This design was run with modified .lib files in place of the original ASAP7 PDK's. Gate delays, capacitances and power were changed (see the excerpt below), so these are not the results of the original ASAP7. The PDK's .lef, .gds and wire RC files are unchanged.

`src/rtl/pipeline_ctrl_pkg.sv`:
```
// Shared types for the pipeline stall/flush controller: FSM encoding,
// register-zero constant and the per-latch {en, clr_n} control bundle.
package pipe_ctrl_pkg;

  typedef enum logic [1:0] {
    RUN      = 2'd0,
    MEM_WAIT = 2'd1,
    HALT     = 2'd2,
    ILLEGAL  = 2'd3
  } state_t;

  localparam logic [4:0] REG_ZERO = 5'd0;

  typedef struct packed {
    logic en;
    logic clr_n;
  } latch_ctrl_t;

  localparam latch_ctrl_t LC_PASS  = '{en: 1'b1, clr_n: 1'b1};
  localparam latch_ctrl_t LC_HOLD  = '{en: 1'b0, clr_n: 1'b1};
  localparam latch_ctrl_t LC_KILL  = '{en: 1'b1, clr_n: 1'b0};
  localparam latch_ctrl_t LC_RESET = '{en: 1'b0, clr_n: 1'b0};

endpackage

```
`src/rtl/pipeline_ctrl_if.sv`:
```
// Hazard inputs from the ID/EX/MEM stages and the latch/PC controls back to them.
interface pipeline_ctrl_if #(
  parameter int COUNT_W = 16
);
  logic [4:0]         id_rs;
  logic [4:0]         id_rt;
  logic               id_uses_rt;
  logic               ex_mem_read;
  logic [4:0]         ex_rw;
  logic               branch_taken;
  logic               dmem_req;
  logic               dmem_ack;

  logic               pc_en;
  logic               if_id_en;
  logic               id_ex_en;
  logic               ex_mem_en;
  logic               mem_wb_en;
  logic               if_id_clr_n;
  logic               id_ex_clr_n;
  logic               ex_mem_clr_n;
  logic               mem_wb_clr_n;
  logic [COUNT_W-1:0] stall_count;
  logic               mem_error;
  logic [1:0]         state;

  modport master (
    output id_rs, id_rt, id_uses_rt, ex_mem_read, ex_rw,
           branch_taken, dmem_req, dmem_ack,
    input  pc_en, if_id_en, id_ex_en, ex_mem_en, mem_wb_en,
           if_id_clr_n, id_ex_clr_n, ex_mem_clr_n, mem_wb_clr_n,
           stall_count, mem_error, state
  );

  modport slave (
    input  id_rs, id_rt, id_uses_rt, ex_mem_read, ex_rw,
           branch_taken, dmem_req, dmem_ack,
    output pc_en, if_id_en, id_ex_en, ex_mem_en, mem_wb_en,
           if_id_clr_n, id_ex_clr_n, ex_mem_clr_n, mem_wb_clr_n,
           stall_count, mem_error, state
  );

endinterface

```
`src/rtl/pipeline_ctrl_hazard_detect.sv`:
```
// Load-use comparator: a load in EX whose destination feeds the ID instruction.
// Purely combinational; r0 never creates a dependency.
module hazard_detect
  import pipe_ctrl_pkg::*;
(
  input  logic       ex_mem_read,
  input  logic [4:0] ex_rw,
  input  logic [4:0] id_rs,
  input  logic [4:0] id_rt,
  input  logic       id_uses_rt,
  output logic       lu
);

  always_comb begin
    lu = ex_mem_read && (ex_rw != REG_ZERO) &&
         ((ex_rw == id_rs) || (id_uses_rt && (ex_rw == id_rt)));
  end

endmodule

```
`src/rtl/pipeline_ctrl.sv`:
```
// Stall/flush controller for the five-stage pipeline: Mealy latch/PC controls,
// memory-wait FSM with watchdog, and a saturating stall-cycle counter.
module pipeline_ctrl #(
  parameter int TIMEOUT = 16,
  parameter int COUNT_W = 16
) (
  input  logic             clk,
  input  logic             reset,
  pipeline_ctrl_if.slave   bus
);
  import pipe_ctrl_pkg::*;

  localparam logic [7:0] WAIT_LAST = 8'(TIMEOUT - 1);

  state_t             state_q, state_d;
  logic [7:0]         wait_q, wait_d;
  logic               err_q, err_d;
  logic [COUNT_W-1:0] cnt_q;

  logic        lu;
  logic        ms;
  logic        mem_stall;
  logic        pc_en;
  logic        cnt_en;
  latch_ctrl_t if_id, id_ex, ex_mem, mem_wb;

  hazard_detect u_hazard (
    .ex_mem_read (bus.ex_mem_read),
    .ex_rw       (bus.ex_rw),
    .id_rs       (bus.id_rs),
    .id_rt       (bus.id_rt),
    .id_uses_rt  (bus.id_uses_rt),
    .lu          (lu)
  );

  assign ms = bus.dmem_req && !bus.dmem_ack;

  always_ff @(posedge clk) begin
    if (reset) begin
      state_q <= RUN;
      wait_q  <= 8'd0;
      err_q   <= 1'b0;
    end else begin
      state_q <= state_d;
      wait_q  <= wait_d;
      err_q   <= err_d;
    end
  end

  always_comb begin
    state_d = state_q;
    wait_d  = wait_q;
    err_d   = err_q;
    case (state_q)
      RUN: begin
        if (ms) begin
          state_d = MEM_WAIT;
          wait_d  = 8'd1;
        end else begin
          wait_d  = 8'd0;
        end
      end
      MEM_WAIT: begin
        if (bus.dmem_ack) begin
          state_d = RUN;
          wait_d  = 8'd0;
        end else begin
          wait_d = wait_q + 8'd1;
          if (wait_q == WAIT_LAST) begin
            state_d = HALT;
            err_d   = 1'b1;
          end
        end
      end
      HALT: begin
        err_d = 1'b1;
      end
      default: begin
        state_d = HALT;
        err_d   = 1'b1;
      end
    endcase
  end

  // In MEM_WAIT only the ack ends the stall; a held request does not re-arm it.
  always_comb begin
    pc_en     = 1'b1;
    if_id     = LC_PASS;
    id_ex     = LC_PASS;
    ex_mem    = LC_PASS;
    mem_wb    = LC_PASS;
    mem_stall = 1'b0;
    case (state_q)
      RUN:      mem_stall = ms;
      MEM_WAIT: mem_stall = !bus.dmem_ack;
      default:  mem_stall = 1'b0;
    endcase

    if (reset) begin
      pc_en  = 1'b0;
      if_id  = LC_RESET;
      id_ex  = LC_RESET;
      ex_mem = LC_RESET;
      mem_wb = LC_RESET;
    end else if (state_q == HALT || state_q == ILLEGAL) begin
      pc_en  = 1'b0;
      if_id  = LC_HOLD;
      id_ex  = LC_HOLD;
      ex_mem = LC_HOLD;
      mem_wb = LC_HOLD;
    end else if (mem_stall) begin
      pc_en  = 1'b0;
      if_id  = LC_HOLD;
      id_ex  = LC_HOLD;
      ex_mem = LC_HOLD;
      mem_wb = LC_KILL;
    end else if (bus.branch_taken) begin
      if_id  = LC_KILL;
      id_ex  = LC_KILL;
    end else if (lu) begin
      pc_en  = 1'b0;
      if_id  = LC_HOLD;
      id_ex  = LC_KILL;
    end
  end

  assign cnt_en = !reset && !pc_en && (state_q == RUN || state_q == MEM_WAIT);

  always_ff @(posedge clk) begin
    if (reset) begin
      cnt_q <= '0;
    end else if (cnt_en && (cnt_q != '1)) begin
      cnt_q <= cnt_q + 1'b1;
    end
  end

  assign bus.pc_en        = pc_en;
  assign bus.if_id_en     = if_id.en;
  assign bus.id_ex_en     = id_ex.en;
  assign bus.ex_mem_en    = ex_mem.en;
  assign bus.mem_wb_en    = mem_wb.en;
  assign bus.if_id_clr_n  = if_id.clr_n;
  assign bus.id_ex_clr_n  = id_ex.clr_n;
  assign bus.ex_mem_clr_n = ex_mem.clr_n;
  assign bus.mem_wb_clr_n = mem_wb.clr_n;
  assign bus.stall_count  = reset ? '0 : cnt_q;
  assign bus.mem_error    = err_q && !reset;
  assign bus.state        = state_q;

endmodule

```
`src/flat_wrapper.sv`:
```
// flat-port wrapper written by rule: the top's interface ports become plain ports
module pipeline_ctrl_flat import pipe_ctrl_pkg::*;
#(
  parameter int TIMEOUT = 16,
  parameter int COUNT_W = 16
)
  (clk, reset, bus_id_rs, bus_id_rt, bus_id_uses_rt, bus_ex_mem_read, bus_ex_rw, bus_branch_taken, bus_dmem_req, bus_dmem_ack, bus_pc_en, bus_if_id_en, bus_id_ex_en, bus_ex_mem_en, bus_mem_wb_en, bus_if_id_clr_n, bus_id_ex_clr_n, bus_ex_mem_clr_n, bus_mem_wb_clr_n, bus_stall_count, bus_mem_error, bus_state);
  pipeline_ctrl_if #(.COUNT_W(COUNT_W)) bus_i ();
  input  logic clk;
  input  logic reset;
  input wire logic [$bits(bus_i.id_rs)-1:0] bus_id_rs;
  input wire logic [$bits(bus_i.id_rt)-1:0] bus_id_rt;
  input wire logic [$bits(bus_i.id_uses_rt)-1:0] bus_id_uses_rt;
  input wire logic [$bits(bus_i.ex_mem_read)-1:0] bus_ex_mem_read;
  input wire logic [$bits(bus_i.ex_rw)-1:0] bus_ex_rw;
  input wire logic [$bits(bus_i.branch_taken)-1:0] bus_branch_taken;
  input wire logic [$bits(bus_i.dmem_req)-1:0] bus_dmem_req;
  input wire logic [$bits(bus_i.dmem_ack)-1:0] bus_dmem_ack;
  output wire logic [$bits(bus_i.pc_en)-1:0] bus_pc_en;
  output wire logic [$bits(bus_i.if_id_en)-1:0] bus_if_id_en;
  output wire logic [$bits(bus_i.id_ex_en)-1:0] bus_id_ex_en;
  output wire logic [$bits(bus_i.ex_mem_en)-1:0] bus_ex_mem_en;
  output wire logic [$bits(bus_i.mem_wb_en)-1:0] bus_mem_wb_en;
  output wire logic [$bits(bus_i.if_id_clr_n)-1:0] bus_if_id_clr_n;
  output wire logic [$bits(bus_i.id_ex_clr_n)-1:0] bus_id_ex_clr_n;
  output wire logic [$bits(bus_i.ex_mem_clr_n)-1:0] bus_ex_mem_clr_n;
  output wire logic [$bits(bus_i.mem_wb_clr_n)-1:0] bus_mem_wb_clr_n;
  output wire logic [$bits(bus_i.stall_count)-1:0] bus_stall_count;
  output wire logic [$bits(bus_i.mem_error)-1:0] bus_mem_error;
  output wire logic [$bits(bus_i.state)-1:0] bus_state;
  assign bus_i.id_rs = bus_id_rs;
  assign bus_i.id_rt = bus_id_rt;
  assign bus_i.id_uses_rt = bus_id_uses_rt;
  assign bus_i.ex_mem_read = bus_ex_mem_read;
  assign bus_i.ex_rw = bus_ex_rw;
  assign bus_i.branch_taken = bus_branch_taken;
  assign bus_i.dmem_req = bus_dmem_req;
  assign bus_i.dmem_ack = bus_dmem_ack;
  assign bus_pc_en = bus_i.pc_en;
  assign bus_if_id_en = bus_i.if_id_en;
  assign bus_id_ex_en = bus_i.id_ex_en;
  assign bus_ex_mem_en = bus_i.ex_mem_en;
  assign bus_mem_wb_en = bus_i.mem_wb_en;
  assign bus_if_id_clr_n = bus_i.if_id_clr_n;
  assign bus_id_ex_clr_n = bus_i.id_ex_clr_n;
  assign bus_ex_mem_clr_n = bus_i.ex_mem_clr_n;
  assign bus_mem_wb_clr_n = bus_i.mem_wb_clr_n;
  assign bus_stall_count = bus_i.stall_count;
  assign bus_mem_error = bus_i.mem_error;
  assign bus_state = bus_i.state;
  pipeline_ctrl #(.TIMEOUT(TIMEOUT), .COUNT_W(COUNT_W)) u_core (.clk(clk), .reset(reset), .bus(bus_i));
endmodule
```
`config.mk`:
```
export PLATFORM = asap7
export DESIGN_NAME = pipeline_ctrl_flat
export DESIGN_NICKNAME = d
export VERILOG_FILES = /design/src/rtl/pipeline_ctrl_pkg.sv /design/src/rtl/pipeline_ctrl_if.sv /design/src/rtl/pipeline_ctrl_hazard_detect.sv /design/src/rtl/pipeline_ctrl.sv /design/src/flat_wrapper.sv
export SDC_FILE = /design/constraint.sdc
export NUM_CORES = 1
export LEC_CHECK = 0
export ABC_AREA = 0
export BUFFER_PORTS_ARGS = -buffer_cell BUFx2_ASAP7_75t_R
export CELL_PAD_IN_SITES_DETAIL_PLACEMENT = 1
export CELL_PAD_IN_SITES_GLOBAL_PLACEMENT = 2
export CORE_MARGIN = 0.75
export CORE_UTILIZATION = 33
export CORNER = TC
export DETAILED_ROUTE_END_ITERATION = 8
export GPL_TIMING_DRIVEN = 1
export PLACE_DENSITY = 0.86
export REMOVE_ABC_BUFFERS = 1
export SETUP_SLACK_MARGIN = 50.0
export SYNTH_ARGS = -nofsm -noshare
export SYNTH_HDL_FRONTEND = slang
export SYNTH_SLANG_ARGS = --single-unit
export TC_NLDM_LIB_FILES = /design/modified/asap7sc7p5t_AO_RVT_TT_nldm_211120.lib /design/modified/asap7sc7p5t_INVBUF_RVT_TT_nldm_220122.lib /design/modified/asap7sc7p5t_OA_RVT_TT_nldm_211120.lib /design/modified/asap7sc7p5t_SIMPLE_RVT_TT_nldm_211120.lib /design/modified/asap7sc7p5t_SEQ_RVT_TT_nldm_220123.lib
```
`constraint.sdc`:
```
# times in ps, capacitances in fF
create_clock -name clk -period 390 [get_ports clk]
set_input_delay 58.5 -clock clk [delete_from_list [all_inputs] [get_ports clk]]
set_output_delay 58.5 -clock clk [all_outputs]
set_load 2 [all_outputs]
```
`asap7_excerpts/config.mk`:
```
# Some lines of asap7/config.mk
# A value set with ?= is a default, which the design's own settings replace.
export DONT_USE_CELLS          = *x1p*_ASAP7* *xp*_ASAP7*
export DONT_USE_CELLS          += SDF* ICG*
export MIN_ROUTING_LAYER       ?= M2
export MIN_CLK_ROUTING_LAYER   ?= M4
export MAX_ROUTING_LAYER       ?= M7
```
`asap7_excerpts/tech.lef`:
```
# Some lines of asap7/lef/asap7_tech_1x_201209.lef
LAYER M1
  TYPE ROUTING ;
  DIRECTION VERTICAL ;
  PITCH 0.036 ;
  WIDTH 0.018 ;
END M1
LAYER M2
  TYPE ROUTING ;
  DIRECTION HORIZONTAL ;
  WIDTH 0.018 ;
  PITCH 0.045 0.036 ;
END M2
LAYER M3
  TYPE ROUTING ;
  DIRECTION VERTICAL ;
  PITCH 0.036 ;
  WIDTH 0.018 ;
END M3
LAYER M4
  TYPE ROUTING ;
  DIRECTION HORIZONTAL ;
  PITCH 0.048 ;
  WIDTH 0.024 ;
END M4
LAYER M5
  TYPE ROUTING ;
  DIRECTION VERTICAL ;
  PITCH 0.048 ;
  WIDTH 0.024 ;
END M5
LAYER M6
  TYPE ROUTING ;
  DIRECTION HORIZONTAL ;
  PITCH 0.064 ;
  WIDTH 0.032 ;
END M6
LAYER M7
  TYPE ROUTING ;
  DIRECTION VERTICAL ;
  PITCH 0.064 ;
  WIDTH 0.032 ;
  TYPE ROUTING ;
  DIRECTION VERTICAL ;
END M7
# Some lines of asap7/lef/asap7sc7p5t_28_R_1x_220121a.lef
SITE asap7sc7p5t
  CLASS CORE ;
  SIZE 0.054 BY 0.270 ;
END asap7sc7p5t
```
`asap7_excerpts/setRC.tcl`:
```
# Some lines of asap7/setRC.tcl
# kohm/um and fF/um, for estimates until the routed wires are extracted.
set_layer_rc -layer M2 -resistance 4.62311E-02 -capacitance 1.84542E-01
set_layer_rc -layer M3 -resistance 3.63251E-02 -capacitance 1.53955E-01
set_layer_rc -layer M4 -resistance 2.03083E-02 -capacitance 1.89434E-01
set_layer_rc -layer M5 -resistance 1.93005E-02 -capacitance 1.71593E-01
set_layer_rc -layer M6 -resistance 1.18619E-02 -capacitance 1.76146E-01
set_layer_rc -layer M7 -resistance 1.25311E-02 -capacitance 1.47030E-01
set_wire_rc -signal -resistance 3.23151E-02 -capacitance 1.73323E-01
set_wire_rc -clock -resistance 5.13971E-02 -capacitance 1.44549E-01
```
`asap7_excerpts/modified/cells.lib`:
```
/* Modified .lib (not the original ASAP7 values) */
/* Excerpt of the modified library that the flow read. It holds, for a selection of cell families,
   the type with the most total area after synthesis. It also covers part of the worst setup path
   after layout. Delay tables are given for some arcs of that path, cut to the rows and columns near
   its slews and loads. Where several tables fit an arc's edges, the slowest sets its delay; tables
   that set no delay on this path are left out. Further tables are examples, with their first few
   index points only. All files have the units and conditions of the first. Everything else is left
   out. */
/* /design/modified/asap7sc7p5t_AO_RVT_TT_nldm_211120.lib (modified) */
library (asap7sc7p5t_AO_RVT_TT_nldm_211120) {
  delay_model : table_lookup;
  capacitive_load_unit (1,ff);
  leakage_power_unit : "1pW";
  time_unit : "1ps";
  voltage_unit : "1V";
  nom_voltage : 0.7;
  lu_table_template (delay_template_7x7_x1) {
    variable_1 : input_net_transition;
    variable_2 : total_output_net_capacitance;
  }
  cell (AO21x1_ASAP7_75t_R) {
    area : 0.08748;
    leakage_power () {
      value : 95.8531;
    }
    pin (Y) {
      direction : output;
      function : "(A1 * A2) + (B)";
      timing () {
        related_pin : "B";
        timing_sense : positive_unate;
        timing_type : combinational;
        when : "(!A1 * A2)";
        cell_fall (delay_template_7x7_x1) {
          index_1 ("5, 10, 20, 40");
          index_2 ("0.72, 1.44");
          values ( \
            "25.5963, 29.3493", \
            "27.1318, 30.8852", \
            "30.2794, 34.0078", \
            "35.5983, 39.4524" \
          );
        }
      }
    }
    pin (A1) {
      direction : input;
      capacitance : 0.472621;
    }
    pin (A2) {
      direction : input;
      capacitance : 0.484517;
    }
    pin (B) {
      direction : input;
      capacitance : 0.485126;
    }
  }
}
/* /design/modified/asap7sc7p5t_INVBUF_RVT_TT_nldm_220122.lib (modified) */
library (asap7sc7p5t_INVBUF_RVT_TT_nldm_211120) {
  lu_table_template (delay_template_7x7_x1) {
    variable_1 : input_net_transition;
    variable_2 : total_output_net_capacitance;
  }
  cell (BUFx2_ASAP7_75t_R) {
    area : 0.0729;
    leakage_power () {
      value : 58.6632;
    }
    pin (Y) {
      direction : output;
      function : "A";
    }
    pin (A) {
      direction : input;
      capacitance : 0.641135;
    }
  }
  cell (BUFx3_ASAP7_75t_R) {
    area : 0.08748;
    pin (Y) {
      direction : output;
      function : "A";
      timing () {
        related_pin : "A";
        timing_sense : positive_unate;
        timing_type : combinational;
        cell_fall (delay_template_7x7_x1) {
          index_1 ("5, 10, 20, 40");
          index_2 ("11.52, 23.04, 46.08");
          values ( \
            "22.2493, 31.8932, 50.9358", \
            "23.5571, 33.2071, 52.2618", \
            "26.2018, 35.843, 54.8775", \
            "31.2476, 40.7979, 59.8001" \
          );
        }
      }
    }
    pin (A) {
      direction : input;
      capacitance : 0.755508;
    }
  }
  cell (INVx1_ASAP7_75t_R) {
    area : 0.04374;
    leakage_power () {
      value : 24.5562;
    }
    pin (Y) {
      direction : output;
      function : "!A";
      timing () {
        related_pin : "A";
        timing_sense : negative_unate;
        timing_type : combinational;
        cell_rise (delay_template_7x7_x1) {
          index_1 ("5, 10, 20");
          index_2 ("0.72, 1.44, 2.88");
          values ( \
            "8.49579, 12.1047, 19.1579", \
            "10.7002, 14.2876, 21.2949", \
            "14.2596, 18.7804, 26.0325" \
          );
        }
      }
    }
    pin (A) {
      direction : input;
      capacitance : 0.495942;
    }
  }
}
/* /design/modified/asap7sc7p5t_OA_RVT_TT_nldm_211120.lib (modified) */
library (asap7sc7p5t_OA_RVT_TT_nldm_211120) {
  lu_table_template (delay_template_7x7_x1) {
    variable_1 : input_net_transition;
    variable_2 : total_output_net_capacitance;
  }
  cell (OA211x2_ASAP7_75t_R) {
    area : 0.11664;
    pin (Y) {
      direction : output;
      function : "(A1 * B * C) + (A2 * B * C)";
      timing () {
        related_pin : "A1";
        timing_sense : positive_unate;
        timing_type : combinational;
        cell_fall (delay_template_7x7_x1) {
          index_1 ("10, 20, 40");
          index_2 ("1.44, 2.88, 5.76");
          values ( \
            "29.6133, 33.152, 38.8716", \
            "31.7217, 35.2791, 41.0193", \
            "36.1925, 39.7038, 45.3978" \
          );
        }
      }
      timing () {
        related_pin : "B";
        timing_sense : positive_unate;
        timing_type : combinational;
        when : "(A1 * A2 * C)";
        cell_fall (delay_template_7x7_x1) {
          index_1 ("5, 10");
          index_2 ("1.44, 2.88, 5.76");
          values ( \
            "31.581, 35.1892, 40.9745", \
            "33.1519, 36.7903, 42.5415" \
          );
        }
      }
    }
    pin (A1) {
      direction : input;
      capacitance : 0.380712;
    }
    pin (A2) {
      direction : input;
      capacitance : 0.403188;
    }
    pin (B) {
      direction : input;
      capacitance : 0.307173;
    }
    pin (C) {
      direction : input;
      capacitance : 0.315474;
    }
  }
  cell (OAI21x1_ASAP7_75t_R) {
    area : 0.11664;
    leakage_power () {
      value : 85.4519;
    }
    pin (Y) {
      direction : output;
      function : "(!A1 * !A2) + (!B)";
    }
    pin (A1) {
      direction : input;
      capacitance : 0.867672;
    }
    pin (A2) {
      direction : input;
      capacitance : 0.742948;
    }
    pin (B) {
      direction : input;
      capacitance : 0.975538;
    }
  }
}
/* /design/modified/asap7sc7p5t_SIMPLE_RVT_TT_nldm_211120.lib (modified) */
library (asap7sc7p5t_SIMPLE_RVT_TT_nldm_211120) {
  lu_table_template (delay_template_7x7_x1) {
    variable_1 : input_net_transition;
    variable_2 : total_output_net_capacitance;
  }
  power_lut_template (power_template_7x7_x1) {
    variable_1 : input_transition_time;
    variable_2 : total_output_net_capacitance;
  }
  cell (AND3x1_ASAP7_75t_R) {
    area : 0.08748;
    leakage_power () {
      value : 74.5624;
    }
    pin (Y) {
      direction : output;
      function : "(A * B * C)";
      timing () {
        related_pin : "A";
        timing_sense : positive_unate;
        timing_type : combinational;
        cell_rise (delay_template_7x7_x1) {
          index_1 ("5, 10, 20");
          index_2 ("0.72, 1.44");
          values ( \
            "18.8368, 22.0896", \
            "19.9511, 23.2447", \
            "22.416, 25.6148" \
          );
        }
      }
    }
    pin (A) {
      direction : input;
      capacitance : 0.636935;
    }
    pin (B) {
      direction : input;
      capacitance : 0.597256;
    }
    pin (C) {
      direction : input;
      capacitance : 0.596473;
    }
  }
  cell (NAND2x1_ASAP7_75t_R) {
    area : 0.08748;
    leakage_power () {
      value : 77.5502;
    }
    pin (Y) {
      direction : output;
      function : "(!A) + (!B)";
      timing () {
        related_pin : "A";
        timing_sense : negative_unate;
        timing_type : combinational;
        cell_rise (delay_template_7x7_x1) {
          index_1 ("5, 10");
          index_2 ("0.72, 1.44");
          values ( \
            "11.6224, 14.9423", \
            "13.5436, 16.9725" \
          );
        }
      }
    }
    pin (A) {
      direction : input;
      capacitance : 1.00008;
    }
    pin (B) {
      direction : input;
      capacitance : 1.00023;
    }
  }
  cell (NOR2x1_ASAP7_75t_R) {
    area : 0.08748;
    leakage_power () {
      value : 43.4933;
    }
    pin (Y) {
      direction : output;
      function : "(!A * !B)";
      timing () {
        related_pin : "A";
        timing_sense : negative_unate;
        timing_type : combinational;
        cell_rise (delay_template_7x7_x1) {
          index_1 ("5, 10, 20");
          index_2 ("0.72, 1.44");
          values ( \
            "7.88173, 10.2644", \
            "9.15863, 11.5601", \
            "11.186, 13.8582" \
          );
        }
      }
      internal_power () {
        related_pin : "B";
        rise_power (power_template_7x7_x1) {
          index_1 ("5, 10");
          index_2 ("0.72, 1.44, 2.88");
          values ( \
            "0.19615, 0.199994, 0.202756", \
            "0.189931, 0.195846, 0.197487" \
          );
        }
      }
    }
    pin (A) {
      direction : input;
      capacitance : 1.0314;
    }
    pin (B) {
      direction : input;
      capacitance : 1.0477;
    }
  }
  cell (OR3x1_ASAP7_75t_R) {
    area : 0.08748;
    leakage_power () {
      value : 73.102;
    }
    pin (Y) {
      direction : output;
      function : "(A) + (B) + (C)";
    }
    pin (A) {
      direction : input;
      capacitance : 0.520528;
    }
    pin (B) {
      direction : input;
      capacitance : 0.486695;
    }
    pin (C) {
      direction : input;
      capacitance : 0.486946;
    }
  }
  cell (OR5x1_ASAP7_75t_R) {
    area : 0.11664;
    pin (Y) {
      direction : output;
      function : "(A) + (B) + (C) + (D) + (E)";
      timing () {
        related_pin : "C";
        timing_sense : positive_unate;
        timing_type : combinational;
        cell_fall (delay_template_7x7_x1) {
          index_1 ("40, 80");
          index_2 ("1.44, 2.88");
          values ( \
            "55.6752, 63.0754", \
            "62.3255, 69.9493" \
          );
        }
      }
    }
    pin (A) {
      direction : input;
      capacitance : 0.454662;
    }
    pin (B) {
      direction : input;
      capacitance : 0.413307;
    }
    pin (C) {
      direction : input;
      capacitance : 0.411845;
    }
    pin (D) {
      direction : input;
      capacitance : 0.4124;
    }
    pin (E) {
      direction : input;
      capacitance : 0.445231;
    }
  }
  cell (XNOR2x2_ASAP7_75t_R) {
    area : 0.16038;
    leakage_power () {
      value : 137.191;
    }
    pin (Y) {
      direction : output;
      function : "(A * B) + (!A * !B)";
      timing () {
        related_pin : "A";
        timing_sense : positive_unate;
        timing_type : combinational;
        when : "B";
        cell_rise (delay_template_7x7_x1) {
          index_1 ("5, 10, 20");
          index_2 ("1.44, 2.88, 5.76");
          values ( \
            "20.3331, 23.7646, 29.6576", \
            "21.4052, 24.8363, 30.7304", \
            "23.4927, 26.9123, 32.7846" \
          );
        }
      }
      internal_power () {
        related_pin : "B";
        when : "!A";
        rise_power (power_template_7x7_x1) {
          index_1 ("5, 10");
          index_2 ("1.44, 2.88, 5.76");
          values ( \
            "0.690464, 0.701516, 0.712376", \
            "0.684882, 0.695475, 0.705938" \
          );
        }
      }
    }
    pin (A) {
      direction : input;
      capacitance : 0.865663;
    }
    pin (B) {
      direction : input;
      capacitance : 0.83691;
    }
  }
}
/* /design/modified/asap7sc7p5t_SEQ_RVT_TT_nldm_220123.lib (modified) */
library (asap7sc7p5t_SEQ_RVT_TT_nldm_220123) {
  lu_table_template (delay_template_7x7) {
    variable_1 : input_net_transition;
    variable_2 : total_output_net_capacitance;
  }
  power_lut_template (passive_power_template_7x1) {
    variable_1 : input_transition_time;
  }
  cell (DFFHQNx1_ASAP7_75t_R) {
    area : 0.2916;
    leakage_power () {
      value : 186.087;
    }
    pin (QN) {
      direction : output;
      function : "IQN";
      timing () {
        related_pin : "CLK";
        timing_sense : non_unate;
        timing_type : rising_edge;
        cell_fall (delay_template_7x7) {
          index_1 ("10, 20, 40, 80");
          index_2 ("2.88, 5.76, 11.52");
          values ( \
            "41.2645, 49.7147, 63.7407", \
            "43.4889, 51.9412, 65.9721", \
            "47.3158, 55.7695, 69.8108", \
            "52.5798, 61.0386, 75.074" \
          );
        }
      }
    }
    pin (CLK) {
      direction : input;
      capacitance : 0.417768;
      internal_power () {
        when : "(!D * !QN)";
        fall_power (passive_power_template_7x1) {
          index_1 ("5, 10, 20");
          values ( \
            "0.482023, 0.47914, 0.474185" \
          );
        }
      }
    }
    pin (D) {
      direction : input;
      capacitance : 0.491763;
    }
    ff (IQN,IQNN) {
      clocked_on : "CLK";
      next_state : "!D";
    }
  }
}
```
# results with the modified .lib
### Use of the excerpt's cells after synthesis

Instances and area:

| cell | number | total area (sq um) |
|---|---|---|
| DFFHQNx1 | 27 | 7.873 |
| NOR2x1 | 24 | 2.100 |
| XNOR2x2 | 10 | 1.604 |
| AO21x1 | 16 | 1.400 |
| AND3x1 | 13 | 1.137 |
| OR3x1 | 12 | 1.050 |
| NAND2x1 | 11 | 0.962 |
| INVx1 | 19 | 0.831 |
| OAI21x1 | 7 | 0.816 |
| BUFx2 | 8 | 0.583 |
| OR5x1 | 5 | 0.583 |
| OA211x2 | 4 | 0.467 |
| BUFx3 | 2 | 0.175 |
| types not in the excerpt (13) | 45 | 4.782 |
| all cells | 203 | 24.363 |

### Slew, load and delay along the final worst setup path

With extracted wires. A load is pins plus wire; the timer also models wire resistance, so a delay can differ from the table's value at that load.

| launch | value |
|---|---|
| path type | register to register |
| launch clock arrival | 40.5 ps |

Arcs:

| cell | arc | transitions | input wire delay (ps) | input slew (ps) | load capacitance (fF) | cell delay (ps) | output arrival (ps) |
|---|---|---|---|---|---|---|---|
| DFFHQNx1 | CLK -> QN | rise -> fall | 0.0 | 37.3 | 3.59 | 48.7 | 89.1 |
| OR5x1 | D -> Y | fall -> fall | 0.5 | 27.8 | 4.12 | 67.3 | 156.8 |
| OR5x1 | C -> Y | fall -> fall | 0.5 | 42.6 | 2.88 | 63.3 | 220.6 |
| OA211x2 | A1 -> Y | fall -> fall | 0.4 | 32.9 | 0.54 | 32.4 | 253.5 |
| AO21x1 | B -> Y | fall -> fall | 0.0 | 11.2 | 0.78 | 27.8 | 281.3 |
| BUFx3 | A -> Y | fall -> fall | 0.0 | 13.1 | 12.54 | 24.0 | 305.3 |
| AO21x1 | A1 -> Y | fall -> fall | 2.4 | 27.9 | 0.40 | 31.0 | 338.7 |
| OA211x2 | B -> Y | fall -> fall | 0.0 | 9.8 | 0.54 | 30.8 | 369.6 |

| end of the path | value |
|---|---|
| data arrival time | 369.6 ps |
| required time | 433.0 ps |
| slack | 63.4 ps |

# results with the modified .lib
==> out/results.ini <==
[sta]
fin_crit_ps = 326.6
fmax_ghz = 3.061
max_slew.worst_pin.slew_ps = 80.45
slew-limit-headroom_pct = 74.86
finalMaxSlewViolations = 0
tns_ps = 0
rsz0062_at_grt = no
setup_violations = 0
period_share_pct = 83.76
hold_viol = 0
skew_ps = 5.776

[die]
fp.dieArea_um2 = 101.8
core_um2 = 71.86
core.rowCount = 31
die_h_um = 10.09
start_util_pct = 33.90
die_x_um = 10.09
io_pins = 50

[power_and_ir_drop]
clockPowerShare_pct = 26.5
p_int_mw = 0.1008
p_leak_nw = 16.90
p_seq_share_pct = 50.2
power.switching_mw = 0.03993
p_sw_share_pct = 28.36
ir_worst_vdd_uv = 1501
comb_power_share_pct = 23.3
p_per_area_mw_per_mm2 = 4787

[clocking]
path_clk_slew_ps = 37
cts_hold_buf = 0
post_cts_resized = 0
cts_buffer_depth = 2
cts_tree = done
post-cts-setup-buffers = 0
clkSinkCount = 27
cts-htree-levels = 1
clockRootBuffer = BUFx2
clock_latency_ps = 40
numCtsBuffers = 3

[setup_path]
path_class = register to register
critPathRequiredTime_ps = 433
endpoint_kind = register
arrival_ps = 370
crit_fanout = 16
crit_path_start_kind = register

[place]
hpwl_um = 382.1
routabilityCongestion = 0.5487
port_buffers = 49

[detailed_routing]
wire_per_inst_um = 1.577
initialDrtViolationCount = 21
viasPerCell = 6.077
routed_wl_um = 489
dr.pass1.iters = 2
vias = 1884
drcViolationCount = 0
ant_nets = 0

[synth]
syn_area_per_cell_um2 = 0.1200
synth-warning-count = 1
synth_seq_cells = 27
synthSimpleGateAreaFrac_pct = 33.45
synth_xor_area_share_pct = 7.899
synth.distinct_cells = 26
netlist_instances = 203
synth_compound_area_share_pct = 18.97
synth_comb_area_leader = simple AND/OR/NAND/NOR gates
synth_top_cell_by_area = DFFHQNx1
synth.cell_area_um2 = 24.36
ys_seq_area_share_pct = 32.32
synth_top_area_share_pct = 32.32
synth_area_leaders = DFFHQNx1 (32%), NOR2x1 (8.6%), XNOR2x2 (6.6%), AO21x1 (5.7%), AND3x1 (4.7%)
synth_fa_ha_area_share_pct = 0

[layout]
post-route-util_pct = 40.92
multiInputGateArea_um2 = 14.70
antenna_cells = 0
regArea_um2 = 7.873
area_growth_pct = 20.71
layout.nets = 271
fillers = 507
drive_gt1_share_pct = 38.71

[global_route]
grt_pass1_wl_um = 815
grt_start_max_net_pins = 25
grt-ovfl-total = 0
grt_use_total_pct = 6.117
grt_util_m2_pct = 13.93
busiest_layer = M2
grt_pass1_vias = 1881
grt_util_m3_pct = 11.90
grtUsagem4_pct = 2.152

[min_path]
hold_path_class = register to register

[status]
outcome = finished, final reports clean

[job]
drv_cap = 0

## worst max-delay path, cell delays in order, from the launching register on
cell and delay, ps:
DFFHQNx1 49, OR5x1 67, OR5x1 63, OA211x2 32, AO21x1 28, BUFx3 24
AO21x1 31, OA211x2 31
## cells by family (layout without fill, tap and decap cells)
| group | count (synthesis) | after routing |
|---|---|---|
| and+or+nand+nor | 89 | 89 |
| xor gates and xnor gates | 12 | 12 |
| AOI/OAI and AO/OA | 44 | 44 |
| DFF | 27 | 27 |
| buffers and inverters | 31 | 76 |
## flip-flops by register name (all words and copies together) (netlist names)
name,cells
u_core.bus.state,2
u_core.cnt_q,16
u_core.err_q,1
u_core.wait_q,8
## cells in the mapped netlist
master,n
DFFHQNx1,27
NOR2x1,24
INVx1,19
AO21x1,16
AND3x1,13
OR3x1,12
NAND2x1,11
XNOR2x2,10
AND2x2,8
BUFx2,8
AOI21x1,7
OA21x2,7
OAI21x1,7
OR2x2,6
OR5x1,5
AND4x1,4
OA211x2,4
OR4x1,4
AO21x2,2
BUFx3,2
XOR2x2,2
AND5x1,1
AOI221x1,1
BUFx6f,1
INVx2,1
NAND3x1,1
## worst paths after layout
| path | from | to | slack, ps | cells after the start |
|---|---|---|---|---|
| setup / recovery | u_core.cnt_q[3] | u_core.cnt_q[11] | 63 | 7 |
| hold reg to reg | u_core.wait_q[2] | u_core.wait_q[2] | 47 | 2 |
| setup reg to reg | u_core.cnt_q[3] | u_core.cnt_q[11] | 63 | 7 |
| hold / removal | u_core.wait_q[2] | u_core.wait_q[2] | 47 | 2 |
## stage by stage
| stage | instance area (µm²) | std cells | worst slack (ps) | hold WS (ps) | power (mW) |
|---|---|---|---|---|---|
| after CTS | 29.41 | 310 | 66.42 | 47.83 | 0.1418 |
| final | 29.41 | 310 | 63.35 | 47.29 | 0.1408 |
| after global placement | 29.10 | 306 | 70.43 | 47.91 | 0.1068 |
| after floorplan | 23.46 | 192 | 33.88 | 46.95 | 0.09332 |
| after global routing | 29.41 | 310 | 52.92 | 49.48 | 0.1455 |
| after detailed placement | 29.10 | 306 | 67.45 | 48.85 | 0.1069 |
## power groups by stage
stage	Combinational, mW	Sequential, mW	Clock (mW)
after floorplan	0.0197	0.0736	0
after global routing	0.0346	0.0708	0.0401
after global placement	0.0330	0.0738	0
after CTS	0.0332	0.0707	0.0380
after detailed placement	0.0331	0.0738	0
final	0.0328	0.0707	0.0373
## area by class of cell
type | count | share of cell area [%]
Multi-Input combinational cell | 145 | 49.98
Sequential cell | 27 | 26.77
Timing Repair Buffer | 52 | 13.04
Tap cell | 62 | 6.148
Inverter | 20 | 3.024
Clock buffer | 3 | 0.7437
Clock inverter | 1 | 0.2975
## per-layer routing
metal  wire length (µm)  vias up  part of all wire [%]
M2                  213      994                    44
M1                    -      777                     -
M4                   36       25                   7.4
M6                    0        0                     0
M5                   18        0                   3.7
M3                  220       88                    45
M7                    0        -                     0
## cell usage in the layout, fill, tap and decap left out, types with 5 or more instances in the layout
cell type / instances
BUFx2: 52
DFFHQNx1: 27
NOR2x1: 24
INVx1: 19
AO21x1: 16
AND3x1: 13
OR3x1: 12
NAND2x1: 11
XNOR2x2: 10
AND2x2: 8
OA21x2: 7
AOI21x1: 7
OAI21x1: 7
OR2x2: 6
OR5x1: 5
Note: power is estimated with default switching activity, not from simulation.
